--- src/rtl/user_io_ctrl.sv ---
// -----------------------------------------------------------------------------
// user_io_ctrl
//   User-I/O controller for the dev-kit push-buttons, DIP switches and LEDs,
//   presented to the Nios II as an Avalon-MM slave with a read latency of 1.
//   Every button and switch bit goes through a 2-FF synchroniser and a
//   debouncer. Accepted changes are latched into a W1C EDGE register, and
//   irq is a registered OR of EDGE & MASK. LEDs are driven from a register.
//
//   Optional feature: define LED_BLINK_EN to build the blink divider and the
//   per-LED blink-enable bits. Without it the LEDs are static and LED[31:16]
//   reads 0.
//
// Ports
//   CLK_50_MAX10   in   sole clock
//   CPU_RESETn     in   synchronous reset, active-low
//   USER_PB        in   raw push-buttons, asynchronous, low = pressed
//   USER_DIPSW     in   raw DIP switches, asynchronous
//   USER_LED       out  LED pins, polarity set by LED_ACTIVE_LOW
//   avs_address    in   word address: 0 LED, 1 STATUS, 2 EDGE, 3 MASK
//   avs_read       in   read strobe
//   avs_write      in   write strobe
//   avs_writedata  in   write data
//   avs_readdata   out  read data, valid the cycle after avs_read, then held
//   irq            out  level interrupt, registered
// -----------------------------------------------------------------------------
module user_io_ctrl #(
    parameter int N_PB            = 4,
    parameter int N_DIPSW         = 5,
    parameter int N_LED           = 5,
    parameter int DEBOUNCE_CYCLES = 500000,
    parameter int CNT_W           = 20,
    parameter int LED_ACTIVE_LOW  = 1,
    parameter int BLINK_DIV       = 12500000
) (
    input  logic               CLK_50_MAX10,
    input  logic               CPU_RESETn,
    input  logic [N_PB-1:0]    USER_PB,
    input  logic [N_DIPSW-1:0] USER_DIPSW,
    output logic [N_LED-1:0]   USER_LED,
    input  logic [1:0]         avs_address,
    input  logic               avs_read,
    input  logic               avs_write,
    input  logic [31:0]        avs_writedata,
    output logic [31:0]        avs_readdata,
    output logic               irq
);

    // Buttons and switches share one internal vector: {dip, pb}.
    localparam int N_IN   = N_PB + N_DIPSW;
    localparam int INIT_W = CNT_W + 1;

    localparam logic [CNT_W-1:0]  DB_LAST    = CNT_W'(DEBOUNCE_CYCLES - 1);
    localparam logic [INIT_W-1:0] INIT_DONE  = INIT_W'(DEBOUNCE_CYCLES + 2);
    // Buttons idle high (released), switches idle low.
    localparam logic [N_IN-1:0]   STABLE_RST = {{N_DIPSW{1'b0}}, {N_PB{1'b1}}};
    localparam logic [N_LED-1:0]  PIN_RST    = (LED_ACTIVE_LOW != 0) ? '1 : '0;

    typedef enum logic [1:0] {
        REG_LED    = 2'd0,
        REG_STATUS = 2'd1,
        REG_EDGE   = 2'd2,
        REG_MASK   = 2'd3
    } reg_addr_e;

    // Internal {dip, pb} vector <-> bus layout (pb at [N_PB-1:0], dip at [16+:N_DIPSW]).
    function automatic logic [31:0] to_bus(input logic [N_IN-1:0] v);
        logic [31:0] w;
        w              = '0;
        w[N_PB-1:0]    = v[N_PB-1:0];
        w[16+:N_DIPSW] = v[N_IN-1:N_PB];
        return w;
    endfunction

    function automatic logic [N_IN-1:0] from_bus(input logic [31:0] w);
        return {w[16+:N_DIPSW], w[N_PB-1:0]};
    endfunction

    logic [N_IN-1:0]   sync1_q, sync1_d, sync2_q, sync2_d;
    logic [N_IN-1:0]   stable_q, stable_d;
    logic [CNT_W-1:0]  cnt_q [N_IN];
    logic [CNT_W-1:0]  cnt_d [N_IN];
    logic [INIT_W-1:0] init_q, init_d;
    logic [N_IN-1:0]   edge_q, edge_d, mask_q, mask_d;
    logic [N_LED-1:0]  led_q, led_d, pin_q, pin_d;
    logic [31:0]       rdata_q, rdata_d;
    logic              irq_q, irq_d;

    logic [N_IN-1:0]   changed, edge_set, edge_clr;
    logic [N_LED-1:0]  led_shown;
    logic [31:0]       led_rb;
    logic              wr_led, wr_edge, wr_mask;

`ifdef LED_BLINK_EN
    localparam int BLINK_W = $clog2(BLINK_DIV + 1);
    localparam logic [BLINK_W-1:0] BLINK_LAST = BLINK_W'(BLINK_DIV - 1);

    logic [N_LED-1:0]   blink_q, blink_d;
    logic [BLINK_W-1:0] bcnt_q, bcnt_d;
    logic               phase_q, phase_d;
`else
    localparam int unused_blink_div = BLINK_DIV;
`endif

    // Which write-data bits matter depends on the parameters; the rest are dropped.
    logic unused_wdata;
    assign unused_wdata = ^avs_writedata;

    always_comb begin
        // NOTE: every output of this block gets a default first so no path can leave it unassigned and infer a latch.
        sync1_d   = {USER_DIPSW, USER_PB};
        sync2_d   = sync1_q;
        stable_d  = stable_q;
        cnt_d     = cnt_q;
        init_d    = (init_q == INIT_DONE) ? init_q : init_q + 1'b1;
        wr_led    = avs_write && (reg_addr_e'(avs_address) == REG_LED);
        wr_edge   = avs_write && (reg_addr_e'(avs_address) == REG_EDGE);
        wr_mask   = avs_write && (reg_addr_e'(avs_address) == REG_MASK);
        led_d     = wr_led ? avs_writedata[N_LED-1:0] : led_q;
        mask_d    = wr_mask ? from_bus(avs_writedata) : mask_q;
        led_shown = led_q;
        led_rb    = '0;
        led_rb[N_LED-1:0] = led_q;

        // Debounce: a bit must differ from its stable value for DEBOUNCE_CYCLES
        // consecutive cycles; any return to the stable value restarts the count.
        for (int i = 0; i < N_IN; i++) begin
            if (sync2_q[i] != stable_q[i]) begin
                if (cnt_q[i] == DB_LAST) begin
                    stable_d[i] = sync2_q[i];
                    cnt_d[i]    = '0;
                end else begin
                    cnt_d[i] = cnt_q[i] + 1'b1;
                end
            end else begin
                cnt_d[i] = '0;
            end
        end

        // Buttons report a press (stable 1->0), switches report any change.
        // Nothing is captured until the power-up window has elapsed.
        changed  = stable_q ^ stable_d;
        edge_set = {changed[N_IN-1:N_PB], changed[N_PB-1:0] & stable_q[N_PB-1:0]};
        if (init_q != INIT_DONE) begin
            edge_set = '0;
        end
        edge_clr = wr_edge ? from_bus(avs_writedata) : '0;
        // Set is applied after clear so a new edge survives a simultaneous W1C.
        edge_d   = (edge_q & ~edge_clr) | edge_set;

        irq_d = |(edge_q & mask_q);

`ifdef LED_BLINK_EN
        blink_d   = wr_led ? avs_writedata[16+:N_LED] : blink_q;
        bcnt_d    = (bcnt_q == BLINK_LAST) ? '0 : bcnt_q + 1'b1;
        phase_d   = (bcnt_q == BLINK_LAST) ? ~phase_q : phase_q;
        led_shown = led_q & (~blink_q | {N_LED{phase_q}});
        led_rb[16+:N_LED] = blink_q;
`endif
        pin_d = (LED_ACTIVE_LOW != 0) ? ~led_shown : led_shown;

        // Reads see the registers before this cycle's write lands.
        rdata_d = rdata_q;
        if (avs_read) begin
            case (reg_addr_e'(avs_address))
                REG_LED:    rdata_d = led_rb;
                REG_STATUS: rdata_d = to_bus({stable_q[N_IN-1:N_PB], ~stable_q[N_PB-1:0]});
                REG_EDGE:   rdata_d = to_bus(edge_q);
                REG_MASK:   rdata_d = to_bus(mask_q);
            endcase
        end
    end

    always_ff @(posedge CLK_50_MAX10) begin
        // NOTE: non-blocking assignments here so every flop samples the pre-edge value of every other flop.
        if (!CPU_RESETn) begin
            sync1_q  <= STABLE_RST;
            sync2_q  <= STABLE_RST;
            stable_q <= STABLE_RST;
            // NOTE: the debounce counters are reset too; a stale count would accept a change early after reset.
            for (int i = 0; i < N_IN; i++) begin
                cnt_q[i] <= '0;
            end
            init_q   <= '0;
            edge_q   <= '0;
            mask_q   <= '0;
            led_q    <= '0;
            pin_q    <= PIN_RST;
            rdata_q  <= '0;
            irq_q    <= 1'b0;
`ifdef LED_BLINK_EN
            blink_q  <= '0;
            bcnt_q   <= '0;
            phase_q  <= 1'b0;
`endif
        end else begin
            sync1_q  <= sync1_d;
            sync2_q  <= sync2_d;
            stable_q <= stable_d;
            cnt_q    <= cnt_d;
            init_q   <= init_d;
            edge_q   <= edge_d;
            mask_q   <= mask_d;
            led_q    <= led_d;
            pin_q    <= pin_d;
            rdata_q  <= rdata_d;
            irq_q    <= irq_d;
`ifdef LED_BLINK_EN
            blink_q  <= blink_d;
            bcnt_q   <= bcnt_d;
            phase_q  <= phase_d;
`endif
        end
    end

    assign USER_LED     = pin_q;
    assign avs_readdata = rdata_q;
    assign irq          = irq_q;

endmodule

--- config.mk ---
export PLATFORM = ihp-sg13g2
export DESIGN_NAME = user_io_ctrl
export DESIGN_NICKNAME = d
export VERILOG_FILES = /design/src/rtl/user_io_ctrl.sv
export SDC_FILE = /design/constraint.sdc
export NUM_CORES = 1
export LEC_CHECK = 0
export BUFFER_PORTS_ARGS = -buffer_cell sg13g2_buf_2
export CORE_UTILIZATION = 60
export DETAILED_ROUTE_END_ITERATION = 10
export PLACE_DENSITY = 0.82
export RECOVER_POWER = 100
export SYNTH_ARGS = -nofsm -noshare
export SYNTH_HDL_FRONTEND = slang
export SYNTH_SLANG_ARGS = --single-unit
--- constraint.sdc ---
create_clock -name CLK_50_MAX10 -period 2.5 [get_ports CLK_50_MAX10]
set_clock_uncertainty 0.15 [all_clocks]
set_input_delay 0.5 -clock CLK_50_MAX10 [delete_from_list [all_inputs] [get_ports CLK_50_MAX10]]
set_output_delay 0.5 -clock CLK_50_MAX10 [all_outputs]
set_load 0.01 [all_outputs]
--- ihp-sg13g2_excerpts/config.mk ---
# Some lines of ihp-sg13g2/config.mk
# A value set with ?= is a default, which the design's own settings replace.
export DONT_USE_CELLS += \
sg13g2_lgcp_1 \
sg13g2_sighold \
sg13g2_slgcp_1 \
sg13g2_dfrbp_2
export IO_PLACER_V ?= Metal2
export IO_PLACER_H ?= Metal3
export MIN_ROUTING_LAYER    ?= Metal2
export MAX_ROUTING_LAYER    ?= Metal5
--- ihp-sg13g2_excerpts/tech.lef ---
# Some lines of ihp-sg13g2/lef/sg13g2_tech.lef
LAYER Metal2
  TYPE ROUTING ;
  DIRECTION VERTICAL ;
  PITCH 0.48 ;
  WIDTH 0.20 ;
END Metal2
LAYER Metal3
  TYPE ROUTING ;
  DIRECTION HORIZONTAL ;
  PITCH 0.42 ;
  WIDTH 0.20 ;
END Metal3
LAYER Metal4
  TYPE ROUTING ;
  DIRECTION VERTICAL ;
  PITCH 0.48 ;
  WIDTH 0.20 ;
END Metal4
LAYER Metal5
  TYPE ROUTING ;
  DIRECTION HORIZONTAL ;
  PITCH 0.42 ;
  WIDTH 0.20 ;
END Metal5
# Some lines of ihp-sg13g2/lef/sg13g2_stdcell.lef
SITE CoreSite
  CLASS CORE ;
  SIZE 0.48 BY 3.78 ;
END CoreSite
--- ihp-sg13g2_excerpts/setRC.tcl ---
# Some lines of ihp-sg13g2/setRC.tcl
# Resistance in kohm and capacitance in pF, per um of wire. Final timing uses extracted values instead.
set_layer_rc -layer Metal2 -resistance 2.53519E-03 -capacitance 1.69121E-04
set_layer_rc -layer Metal3 -resistance 1.54329E-03 -capacitance 1.82832E-04
set_layer_rc -layer Metal4 -resistance 6.31424E-04 -capacitance 1.66454E-04
set_layer_rc -layer Metal5 -resistance 6.84051E-04 -capacitance 8.57431E-05
set_wire_rc -signal -resistance 2.07259E-03 -capacitance 1.73072E-04
set_wire_rc -clock -resistance 2.48603E-03 -capacitance 1.44812E-04
--- ihp-sg13g2_excerpts/cells.lib ---
/* An excerpt, not the whole library; the values are those that the flow read. Cells: for some kinds
   of gate, the type with the most instances after synthesis of the first run. It also covers part
   of the worst setup path after synthesis of the first run. Some of that path's arcs have their
   delay table, in full. Everything else is left out. */
/* ihp-sg13g2/lib/sg13g2_stdcell_typ_1p20V_25C.lib */
library (sg13g2_stdcell_typ_1p20V_25C) {
  delay_model : table_lookup;
  capacitive_load_unit (1,pf);
  leakage_power_unit : "1pW";
  time_unit : "1ns";
  voltage_unit : "1V";
  input_threshold_pct_fall : 50;
  input_threshold_pct_rise : 50;
  nom_temperature : 25;
  nom_voltage : 1.2;
  output_threshold_pct_fall : 50;
  output_threshold_pct_rise : 50;
  slew_lower_threshold_pct_fall : 20;
  slew_lower_threshold_pct_rise : 20;
  slew_upper_threshold_pct_fall : 80;
  slew_upper_threshold_pct_rise : 80;
  operating_conditions (sg13g2_stdcell_typ_1p20V_25C) {
    process : 1;
    temperature : 25;
    voltage : 1.2;
  }
  lu_table_template (TIMING_DELAY_7x7ds1) {
    variable_1 : input_net_transition;
    variable_2 : total_output_net_capacitance;
  }
  cell (sg13g2_buf_2) {
    area : 9.072;
    pin (X) {
      direction : "output";
      function : "A";
      timing () {
        related_pin : "A";
        timing_sense : positive_unate;
        timing_type : combinational;
        cell_fall (TIMING_DELAY_7x7ds1) {
          index_1 ("0.0186, 0.0966, 0.174, 0.3294, 0.6408, 1.263, 2.5074");
          index_2 ("0.001, 0.0468, 0.078, 0.1296, 0.216, 0.36, 0.6");
          values ( \
            "0.0610477, 0.122568, 0.157706, 0.215185, 0.311077, 0.470558, 0.736255", \
            "0.0973287, 0.160149, 0.195372, 0.252816, 0.348678, 0.508213, 0.773823", \
            "0.121182, 0.185907, 0.221283, 0.278717, 0.374545, 0.533945, 0.799671", \
            "0.154834, 0.224317, 0.259635, 0.317004, 0.4127, 0.572011, 0.837483", \
            "0.200369, 0.278554, 0.314848, 0.371552, 0.466412, 0.625818, 0.890958", \
            "0.25536, 0.348347, 0.386094, 0.442896, 0.537948, 0.696205, 0.961124", \
            "0.323575, 0.436744, 0.478766, 0.539276, 0.635419, 0.794093, 1.05872" \
          );
        }
      }
    }
    pin (A) {
      direction : "input";
      capacitance : 0.00261926;
      rise_capacitance : 0.002663;
      fall_capacitance : 0.00257552;
    }
  }
  cell (sg13g2_dfrbpq_1) {
    area : 48.9888;
    cell_leakage_power : 510.516;
    pin (Q) {
      direction : "output";
      function : "IQ";
    }
    pin (CLK) {
      direction : "input";
      capacitance : 0.00276968;
      rise_capacitance : 0.00296935;
      fall_capacitance : 0.00253673;
    }
    pin (D) {
      direction : "input";
      capacitance : 0.00141962;
      rise_capacitance : 0.00140953;
      fall_capacitance : 0.00142972;
    }
    pin (RESET_B) {
      direction : "input";
      capacitance : 0.00508666;
      rise_capacitance : 0.00509659;
      fall_capacitance : 0.00507838;
    }
    ff (IQ,IQN) {
      clear : "RESET_B'";
      clocked_on : "CLK";
      next_state : "D";
    }
  }
  cell (sg13g2_nor2_1) {
    area : 7.2576;
    cell_leakage_power : 82.9235;
    pin (Y) {
      direction : "output";
      function : "!(A+B)";
      timing () {
        related_pin : "A";
        timing_sense : negative_unate;
        timing_type : combinational;
        cell_rise (TIMING_DELAY_7x7ds1) {
          index_1 ("0.0186, 0.0966, 0.174, 0.3294, 0.6408, 1.263, 2.5074");
          index_2 ("0.001, 0.0234, 0.039, 0.0648, 0.108, 0.18, 0.3");
          values ( \
            "0.0419479, 0.172917, 0.262696, 0.410879, 0.65908, 1.07259, 1.76256", \
            "0.0656106, 0.20404, 0.294121, 0.442904, 0.691418, 1.10509, 1.79543", \
            "0.078468, 0.231196, 0.322426, 0.471306, 0.720053, 1.13415, 1.82326", \
            "0.0942048, 0.278964, 0.376611, 0.528871, 0.778382, 1.19248, 1.88214", \
            "0.113173, 0.354733, 0.468592, 0.635964, 0.89528, 1.31255, 2.0027", \
            "0.138483, 0.462657, 0.607311, 0.806095, 1.09842, 1.54006, 2.23976", \
            "0.171975, 0.607649, 0.801928, 1.06065, 1.41535, 1.92632, 2.68189" \
          );
        }
      }
    }
    pin (A) {
      direction : "input";
      capacitance : 0.00304068;
      rise_capacitance : 0.00301218;
      fall_capacitance : 0.00306918;
    }
    pin (B) {
      direction : "input";
      capacitance : 0.00291906;
      rise_capacitance : 0.00299277;
      fall_capacitance : 0.00284534;
    }
  }
  cell (sg13g2_xor2_1) {
    area : 14.5152;
    cell_leakage_power : 184.817;
    pin (X) {
      direction : "output";
      function : "(A^B)";
    }
    pin (A) {
      direction : "input";
      capacitance : 0.00574527;
      rise_capacitance : 0.00581365;
      fall_capacitance : 0.00567688;
    }
    pin (B) {
      direction : "input";
      capacitance : 0.00513561;
      rise_capacitance : 0.00521677;
      fall_capacitance : 0.00505445;
    }
  }
}
* Cells and area after synthesis of the first run, for the excerpt's cell types *
instances and area
  cell type                      number  area (sq um)
  dfrbpq_1                       267     13080.0
  nor2_1                         230     1669.2
  xor2_1                         113     1640.2
  buf_2                          17      154.2
  types not in the excerpt (31)  681     7150.2
  all cells                      1308    23693.9

* Worst setup path after synthesis of the first run, arc by arc *
OpenSTA, ideal clock, no wires.

launch
  kind = input port to flip-flop
  arrival at the input port = 0.5000 ns

arcs
  cell type  timing arc  edge in and out  input slew (ns)  fanout  load (pF)  arc delay (ns)
  buf_1      A->X        fall->fall       0.0000           4       0.0111     0.0696
  buf_2      A->X        fall->fall       0.0434           10      0.0445     0.1314
  nor2_1     A->Y        fall->rise       0.0789           7       0.0217     0.1866
  nand2_1    B->Y        rise->fall       0.2044           5       0.0143     0.1540
  nand2_1    B->Y        fall->rise       0.1117           1       0.0031     0.0629
  a21oi_1    A2->Y       rise->fall       0.0445           1       0.0014     0.0552

end of the path
  arrival time = 1.1597 ns
  required time = 2.2239 ns
  path slack = 1.0642 ns

==> results of run 1 <==
-- metrics by stage --
stage               total power, mW  instance area (um2)
finish                         9.87                27500
global route                   10.1                27500
CTS                            9.91                27600
detailed placement             6.02                25500
global placement               6.02                25500
floorplan                      5.99                25800
-- metal layers --
metal,up-vias,routed length (um),global-route usage (%)
Metal1,4883,-,-
Metal2,3817,20000,23.1
Metal3,181,12800,11.1
Metal4,0,952,0.0638
Metal5,-,0,0
-- synthesized netlist by cell type (2+ instances only) --
cell	count
buf_8	8
a21oi_1	13
nor2_1	230
xnor2_1	85
and4_1	23
buf_2	17
or2_1	11
or3_1	2
buf_4	10
nand2_1	107
o21ai_1	17
nor2b_1	11
dfrbpq_1	267
inv_1	27
and3_1	15
nand4_1	57
nor3_2	3
nor4_2	4
or4_1	4
nand2b_1	14
xor2_1	113
nand3_1	75
a22oi_1	8
mux2_1	18
nor3_1	19
mux4_1	4
nor4_1	27
nand3b_1	4
buf_1	67
nor2_2	2
and2_1	42
-- sequential cells by signal (all words and copies together), names as in the netlist --
name          count
led_q             5
stable_q          9
edge_q            9
USER_LED          5
init_q           21
avs_readdata     10
sync1_q           9
mask_q            9
irq               1
sync2_q           9
cnt_q           180
-- cell usage in the layout, fill, tap and decap left out, drive strengths merged, types with 2 or more instances in the layout --
cell type	instances
dfrbpq	267
tiehi	267
nor2	232
buf	134
xor2	113
nand2	107
xnor2	85
nand3	75
nand4	57
and2	42
nor4	31
inv	27
and4	23
tielo	22
nor3	22
mux2	18
o21ai	17
and3	15
nand2b	14
a21oi	14
or2	11
nor2b	11
a22oi	8
or4	4
nand3b	4
mux4	4
or3	2
-- path summary, 6_finish.rpt --
path,to,depth (start not counted),slack (ps)
setup / recovery,edge_q[0]$_SDFF_PN0_,5,540
hold reg to reg,sync2_q[6]$_SDFF_PN0_,1,110
setup reg to reg,edge_q[0]$_SDFF_PN0_,5,540
hold / removal,sync2_q[6]$_SDFF_PN0_,1,110
-- power breakdown --
| group | switching (mW) | internal [mW] | total (mW) |
|---|---|---|---|
| Clock | 1.25 | 2.64 | 3.88 |
| Combinational | 0.120 | 0.0507 | 0.171 |
| Sequential | 0.0181 | 5.80 | 5.81 |
-- critical path, stage by stage (launching register included) --
cell      delay, ps
dfrbpq_1        210
and3_1          140
nand4_1         220
nor3_1          640
nand2_1         310
o21ai_1         140
-- logic make-up after synthesis --
kind of cell,Yosys count,synth area share [%]
buf+inv,129,4.73
mux,22,2.02
compound gates,40,1.64
simple gates,650,24.2
xor+xnor,198,12.1
other cells,2,0.0613
flops,267,55.2
-- final cells by class --
class | instances | area, um2
sequential | 267 | 13100
inverter | 27 | 147
clock buffer | 50 | 2070
timing repair buffer | 84 | 648
fill | 1667 | 11500
multi-input combinational | 910 | 9450
tie | 289 | 2100
==> impl_results.md, run 1 <==
* Avg Vias per Cell at 5.46
* Syn Area/Cell at 18.1 um2
* Chip width at 234 um
* Postcts setup bufs at 0
* Initial antenna violation count at 0
* CTS tree: built
* Maximum vdd drop at 0.00502 V
* Leakage at 879 nW
* RSZ-0062 raised after global routing: false
* Inst Count DP at 1,577
* Reg2reg start: init_q[15]$_SDFFE_PN0N_
* Clock transition at path regs at 30 ps
* # Taps at 0
* Post-Layout Cell Count at 1,627
* Power Dens Cells at 359 nW/um2
* Antenna Nets Post-Route at 0
* Die area at 54,600 um2
* # resized after CTS at 0
* IO Pins at 85
* Number of I/O port buffers at 40
* Seq/Total Area, Yosys at 55.2%
* Final setup TNS at 0 ps
* Slew Viols, Final at 0
* Crit path DAT at 1970 ps
* Post-CTS Hold Buffers at 0
* Num rows at 52
* Area leader, netlist: dfrbpq_1
* TritonCTS buffer count at 43
* Status: completed
* Final period util at 78.4%
* Synth cell types at 35
* Clock buffer depth at 3
* Final critical-path required period at 1960 ps
* Worst Path Class, Setup: reg2reg
* Final net count at 1,669
* Initial Utilization at 60.8%
* Number of global-route vias before repair at 8,927
* First-pass GRT wire length at 55,400 um
* Clk sink count at 267
* Dpl hpwl at 25,100 um
* H-tree Lvls at 3
* Max-fanout violation count at 0
* Required @ worst endpoint at 2510 ps
* Final core utilization at 70.6%
* Dominant synthesized flop cell: dfrbpq_1
* Cells after Synth at 1,308
* Hold Slack at 113 ps
* Synthesized area at 23,700 um2
* Flops & latches, synth at 267
* Worst-Margin Slew at 743 ps
* Vias at 8,881
* Ys Warns at 1
* Hold_sp: sync1_q[6]$_SDFF_PN0_
* Critical path peak fanout at 8
* Worst setup path start: init_q[15]$_SDFFE_PN0N_
* RD Place Congestion at 0.451
* Largest net degree at the start of global routing at 9
* Max_cap viols at 0
* Initial DRC count at 502
* Crit end category: flip-flop
* Drt pass-1 iters at 5
* Root buffer cell: buf_8
* Routed wire length at 33,800 um
* Syn-to-layout area delta at 16.1%
* Slew HR at 70.4%
* Residual DRC at 0
* Largest cells by area after synthesis: dfrbpq_1 (55%), nor2_1 (7.0%), xor2_1 (6.9%), xnor2_1 (5.2%), nand2_1 (3.3%)
* Final setup violation count at 0
* Inserted Diodes at 0
* Hold WC Path Type: reg2reg
* Worst setup SP type: flip-flop
* Aggregate global-route resource usage at 8.24%
* Share of layout cells above drive strength 1 at 4.79%
* Core Area at 39,000 um2
* GR Overflow Total at 0
* Fin. Hold Viols at 0
* Die Y at 234 um
* Setup WS post-layout at 540 ps
* Post-place setup slack at 597 ps
* Max Freq at 510 MHz
* Skew-Pair Late Insertion Delay at 310 ps
* Yosys top cell area share at 55.2%
* Wire per inst at 20.7 um
(Power assumes the default switching activity.)
==> run 2, diff against run 1 <==
==> constraint.sdc (replaced) <==
create_clock -name CLK_50_MAX10 -period 1.9 [get_ports CLK_50_MAX10]
set_clock_uncertainty 0.15 [all_clocks]
set_input_delay 0.38 -clock CLK_50_MAX10 [delete_from_list [all_inputs] [get_ports CLK_50_MAX10]]
set_output_delay 0.38 -clock CLK_50_MAX10 [all_outputs]
set_load 0.01 [all_outputs]
==> run 2 against run 1 <==
Against the previous run: combinational power rose by 35%; via count up 0.10%; sequential share of layout area down 0.11 points; hold slack got worse by 31 ps.
==> impl_results.md, run 2 (synthesized netlist as in run 1, its figures left out) <==
* GR Overflow Total at 0 (unchanged)
* Hold EP: sync1_q[7]$_SDFF_PN0_ (was sync2_q[6]$_SDFF_PN0_)
* Slowest cell on crit path: dfrbpq_1 (was nor3_1)
* Final Power at 13.0 mW (was 9.87 mW)
* Final period util at 89.7% (was 78.4%)
* Residual DRC at 0 (unchanged)
* Final setup violation count at 0 (unchanged)
* Final core utilization at 70.7% (was 70.6%)
* Worst hold path depth at 2 (was 1)
* Post-layout instance area at 27,600 um2 (was 27,500 um2)
* DR top layer: Metal5 (was Metal4)
* Area of the multi-input gates at 9470 um2 (was 9450 um2)
* Antenna Nets Post-Route at 0 (unchanged)
* Chip width at 234 um (unchanged)
* Initial Utilization at 60.8% (unchanged)
* Num rows at 52 (unchanged)
* Routed wire length at 33,600 um (was 33,800 um)
* Setup WS post-layout at 196 ps (was 540 ps)
* Hold_sp: USER_DIPSW[3] (was sync1_q[6]$_SDFF_PN0_)
* Largest net degree at the start of global routing at 9 (unchanged)
* Worst Path Class, Setup: reg2reg (unchanged)
* Syn-to-layout area delta at 16.3% (was 16.1%)
* Fin. Hold Viols at 0 (unchanged)
* Inserted Diodes at 0 (unchanged)
* Clk sink count at 267 (unchanged)
* Leakage at 866 nW (was 879 nW)
* First-pass GRT wire length at 55,400 um (about the same)
* Core Area at 39,000 um2 (unchanged)
* Vias at 8,890 (was 8,881)
* RSZ-0062 raised after global routing: false (unchanged)
* Worst reg2reg path endpoint: cnt_q[149]$_SDFF_PP0_ (was edge_q[0]$_SDFF_PN0_)
* Max Freq at 587 MHz (was 510 MHz)
* Most frequent cells in the layout: dfrbpq_1 (267), tiehi (267), nor2_1 (230) (unchanged)
* Fill cells at 1,699 (was 1,667)
* Postcts setup bufs at 0 (unchanged)
* DP Area at 25,500 um2 (about the same)
* Slew Viols, Final at 0 (unchanged)
* Required @ worst endpoint at 1930 ps (was 2510 ps)
* Hold WC Path Type: in2reg (was reg2reg)
* # resized after CTS at 0 (unchanged)
* Largest register by flop count: cnt_q (unchanged)
* WL Metal3 at 12,900 um (was 12,800 um)
* WL Metal4 at 656 um (was 952 um)
* IO Pins at 85 (unchanged)
* Post-Layout Cell Count at 1,633 (was 1,627)
* FF+latch area at 13,100 um2 (unchanged)
* Status: completed (unchanged)
* Metal2 Wirelength at 20,000 um (about the same)
* Power Dens Cells at 471 nW/um2 (was 359 nW/um2)
* Post-place setup slack at 256 ps (was 597 ps)
* Clock buffer depth at 3 (unchanged)
* Max_cap viols at 0 (unchanged)
* Slew HR at 83.2% (was 70.4%)
* Wire per inst at 20.6 um (was 20.7 um)
* Max FFs per register at 180 (unchanged)
* Clock transition at path regs at 20 ps (was 30 ps)
* # Taps at 0 (unchanged)
* Number of I/O port buffers at 40 (unchanged)
* R2R Setup Slk at 200 ps (was 540 ps)
* Cell chain of the critical path: and4_1, and2_1, nand4_1, nand3_1, buf_1, nor2_1 (was and3_1, nand4_1, nor3_1, nand2_1, o21ai_1)
* Avg Vias per Cell at 5.44 (was 5.46)
* Skew-Pair Late Insertion Delay at 300 ps (was 310 ps)
* Final setup TNS at 0 ps (unchanged)
* Worst r2r path cells at 6 (was 5)
* Max incr delay on CP at 250 ps (was 640 ps)
* Aggregate global-route resource usage at 8.22% (was 8.24%)
* Number of global-route vias before repair at 9,078 (was 8,927)
* Die Y at 234 um (unchanged)
* Critical path peak fanout at 8 (unchanged)
* Inst Count DP at 1,583 (was 1,577)
* Initial antenna violation count at 0 (unchanged)
* Die area at 54,600 um2 (unchanged)
* TritonCTS buffer count at 43 (unchanged)
* H-tree Lvls at 3 (unchanged)
* RD Place Congestion at 0.450 (was 0.451)
* Max-fanout violation count at 0 (unchanged)
* Root buffer cell: buf_8 (unchanged)
* Maximum vdd drop at 0.0482 V (was 0.00502 V)
* Hold Slack at 82.4 ps (was 113 ps)
* Crit end category: flip-flop (unchanged)
* Final net count at 1,675 (was 1,669)
* Reg2reg start: cnt_q[140]$_SDFF_PP0_ (was init_q[15]$_SDFFE_PN0N_)
* Worst setup SP type: flip-flop (unchanged)
* Dpl hpwl at 24,600 um (was 25,100 um)
* Initial DRC count at 497 (was 502)
* Final critical-path required period at 1700 ps (was 1960 ps)
* CTS tree: built (unchanged)
* Share of layout cells above drive strength 1 at 4.96% (was 4.79%)
* Drt pass-1 iters at 4 (was 5)
* Crit path DAT at 1730 ps (was 1970 ps)
* Worst-Margin Slew at 422 ps (was 743 ps)
* Post-CTS Hold Buffers at 0 (unchanged)
[run 2: power by group]
group	internal, mW	switching [mW]
Sequential	7.63	0.0221
Clock	3.47	1.64
Combinational	0.0673	0.163
Total	11.2	1.83
[run 2: routing by layer]
metal	up-vias	GRT usage, %
Metal2	3856	22.4
Metal4	2	0
Metal3	140	11.6
Metal5	-	0
Metal1	4892	-
[run 2: worst max path at each step]
stage,start,slack (ps),to,cells after the start
after floorplan,cnt_q[60]$_SDFF_PP0_,510,cnt_q[76]$_SDFF_PP0_,8
after global placement,avs_address[0],300,led_q[2]$_SDFFE_PN0P_,6
after detailed placement,avs_address[0],260,led_q[0]$_SDFFE_PN0P_,6
after CTS,init_q[15]$_SDFFE_PN0N_,210,edge_q[3]$_SDFF_PN0_,5
after global routing,cnt_q[140]$_SDFF_PP0_,70,cnt_q[153]$_SDFF_PP0_,6
final,cnt_q[140]$_SDFF_PP0_,200,cnt_q[149]$_SDFF_PP0_,6
[run 2: cell type report]
cell class                 count  share of cell area, %
tie                          289                   7.61
inverter                      27                  0.533
sequential                   267                   47.5
clock buffer                  50                   7.52
timing repair buffer          90                   2.51
multi-input combinational    910                   34.4
[run 2: critical path, delay by kind of cell (launching register included)]
family,cells,cell delay [ps]
buffers and inverters,1,210
and+or+nand+nor,5,970
DFF,1,250
==> run 3, diff against run 2 <==
--- a/config.mk
+++ b/config.mk
@@ -8,7 +8,7 @@
 export BUFFER_PORTS_ARGS = -buffer_cell sg13g2_buf_2
 export CORE_UTILIZATION = 60
 export DETAILED_ROUTE_END_ITERATION = 10
-export PLACE_DENSITY = 0.82
+export PLACE_DENSITY = 0.93
 export RECOVER_POWER = 100
 export SYNTH_ARGS = -nofsm -noshare
 export SYNTH_HDL_FRONTEND = slang
==> run 3 against run 2 <==
Against the previous run: hold slack got worse by 1.8 ps; design area rose by 0.27%; critical path depth rose by 3; flip-flop and latch count did not move; wire length rose by 13%; core utilization rose by 0.19 points; setup slack got worse by 78 ps; count of clock-buffer cells in the layout did not move; fmax fell by 4.4%; critical path type unchanged; via count rose by 6.5%.
==> impl_results.md, run 3 (synthesized netlist as in run 1, its figures left out) <==
* Post-Layout Cell Count at 1,640 (was 1,633)
* Final Power at 13.0 mW (about the same)
* Metal2 Wirelength at 22,200 um (was 20,000 um)
* Hold WC Path Type: in2reg (unchanged)
* Max-fanout violation count at 0 (unchanged)
* TritonCTS buffer count at 43 (unchanged)
* Worst hold path depth at 2 (unchanged)
* Most frequent cells in the layout: dfrbpq_1 (267), tiehi (267), nor2_1 (230) (unchanged)
* First-pass GRT wire length at 61,300 um (was 55,400 um)
* Inserted Diodes at 0 (unchanged)
* Dpl hpwl at 26,800 um (was 24,600 um)
* Largest net degree at the start of global routing at 9 (unchanged)
* Final net count at 1,682 (was 1,675)
* Final setup TNS at 0 ps (unchanged)
* Fin. Hold Viols at 0 (unchanged)
* R2R Setup Slk at 120 ps (was 200 ps)
* Core Area at 39,000 um2 (unchanged)
* Critical path peak fanout at 8 (unchanged)
* Inst Count DP at 1,589 (was 1,583)
* Post-layout instance area at 27,600 um2 (about the same)
* Max_cap viols at 0 (unchanged)
* Wire per inst at 23.2 um (was 20.6 um)
* Initial antenna violation count at 0 (unchanged)
* Final setup violation count at 0 (unchanged)
* WL Metal4 at 2080 um (was 656 um)
* Max Freq at 561 MHz (was 587 MHz)
* Root buffer cell: buf_8 (unchanged)
* Initial Utilization at 60.8% (unchanged)
* Max FFs per register at 180 (unchanged)
* Residual DRC at 0 (unchanged)
* Post-CTS Hold Buffers at 0 (unchanged)
* Power Dens Cells at 471 nW/um2 (about the same)
* DP Area at 25,600 um2 (was 25,500 um2)
* GR Overflow Total at 0 (unchanged)
* RD Place Congestion at 0.453 (was 0.450)
* Clock buffer depth at 3 (unchanged)
* Status: completed (unchanged)
* Vias at 9,467 (was 8,890)
* Hold Slack at 80.6 ps (was 82.4 ps)
* H-tree Lvls at 3 (unchanged)
* Final critical-path required period at 1780 ps (was 1700 ps)
* Slew Viols, Final at 0 (unchanged)
* Clock transition at path regs at 30 ps (was 20 ps)
* Aggregate global-route resource usage at 9.26% (was 8.22%)
* Chip width at 234 um (unchanged)
* Worst Path Class, Setup: reg2reg (unchanged)
* CTS tree: built (unchanged)
* Worst setup SP type: flip-flop (unchanged)
* Crit end category: flip-flop (unchanged)
* Number of global-route vias before repair at 9,440 (was 9,078)
* Setup WS post-layout at 119 ps (was 196 ps)
* Die area at 54,600 um2 (unchanged)
* Skew-Pair Late Insertion Delay at 300 ps (about the same)
* Antenna Nets Post-Route at 0 (unchanged)
* Routed wire length at 38,100 um (was 33,600 um)
* Num rows at 52 (unchanged)
* Final period util at 93.7% (was 89.7%)
* Required @ worst endpoint at 1940 ps (was 1930 ps)
* Share of layout cells above drive strength 1 at 5.12% (was 4.96%)
* WL Metal3 at 13,800 um (was 12,900 um)
* Slew HR at 78.3% (was 83.2%)
* IO Pins at 85 (unchanged)
* # Taps at 0 (unchanged)
* RSZ-0062 raised after global routing: false (unchanged)
* Final core utilization at 70.9% (was 70.7%)
* Maximum vdd drop at 0.00667 V (was 0.0482 V)
* Die Y at 234 um (unchanged)
* Syn-to-layout area delta at 16.6% (was 16.3%)
* Post-place setup slack at -86.3 ps (was 256 ps)
* Worst r2r path cells at 9 (was 6)
* DR top layer: Metal4 (was Metal5)
* Clk sink count at 267 (unchanged)
* Worst-Margin Slew at 543 ps (was 422 ps)
* Leakage at 893 nW (was 866 nW)
* Avg Vias per Cell at 5.77 (was 5.44)
* Number of I/O port buffers at 40 (unchanged)
* Initial DRC count at 578 (was 497)
* Drt pass-1 iters at 5 (was 4)
* Largest register by flop count: cnt_q (unchanged)
* Crit path DAT at 1820 ps (was 1730 ps)
[run 3: path summary, 6_finish.rpt]
kind | endpoint | from
worst max-delay path | cnt_q[42]$_SDFF_PP0_ | cnt_q[40]$_SDFF_PP0_
worst min-delay path | sync1_q[8]$_SDFF_PN0_ | USER_DIPSW[4]
worst max register to register | cnt_q[42]$_SDFF_PP0_ | cnt_q[40]$_SDFF_PP0_
worst min register to register | sync2_q[7]$_SDFF_PN0_ | sync1_q[7]$_SDFF_PN0_
[run 3: repair_timing]
action,in CTS,in global routing
setup buffers,0,1
setup endpoints to repair,8,16
pin swaps,0,1
gates cloned,0,0
resized for setup,3,1
[run 3: area by class of cell]
type / count / area [um2]
Clock buffer: 50 / 2070
Fill cell: 1567 / 11300
Inverter: 27 / 147
Multi-Input combinational cell: 910 / 9480
Sequential cell: 267 / 13100
Tie cell: 289 / 2100
Timing Repair Buffer: 97 / 762
[run 3: critical path: stages (launching register included)]
cell and delay (ps):
dfrbpq_1 240, and4_1 220, nand2_1 140, nor4_2 190
or2_2 210, buf_8 100, buf_1 120, buf_2 170
buf_1 100, nor2_1 30
[run 3: per-layer routing]
layer / track usage (%) / up-vias
Metal5: 0 / -
Metal1: - / 4906
Metal2: 26.7 / 4256
Metal4: 0.295 / 0
Metal3: 11.7 / 305
[run 3: power by group]
part / internal (mW) / switching [mW]
clock: 3.47 / 1.66
sequential: 7.62 / 0.0217
combinational: 0.0692 / 0.170
total: 11.2 / 1.86
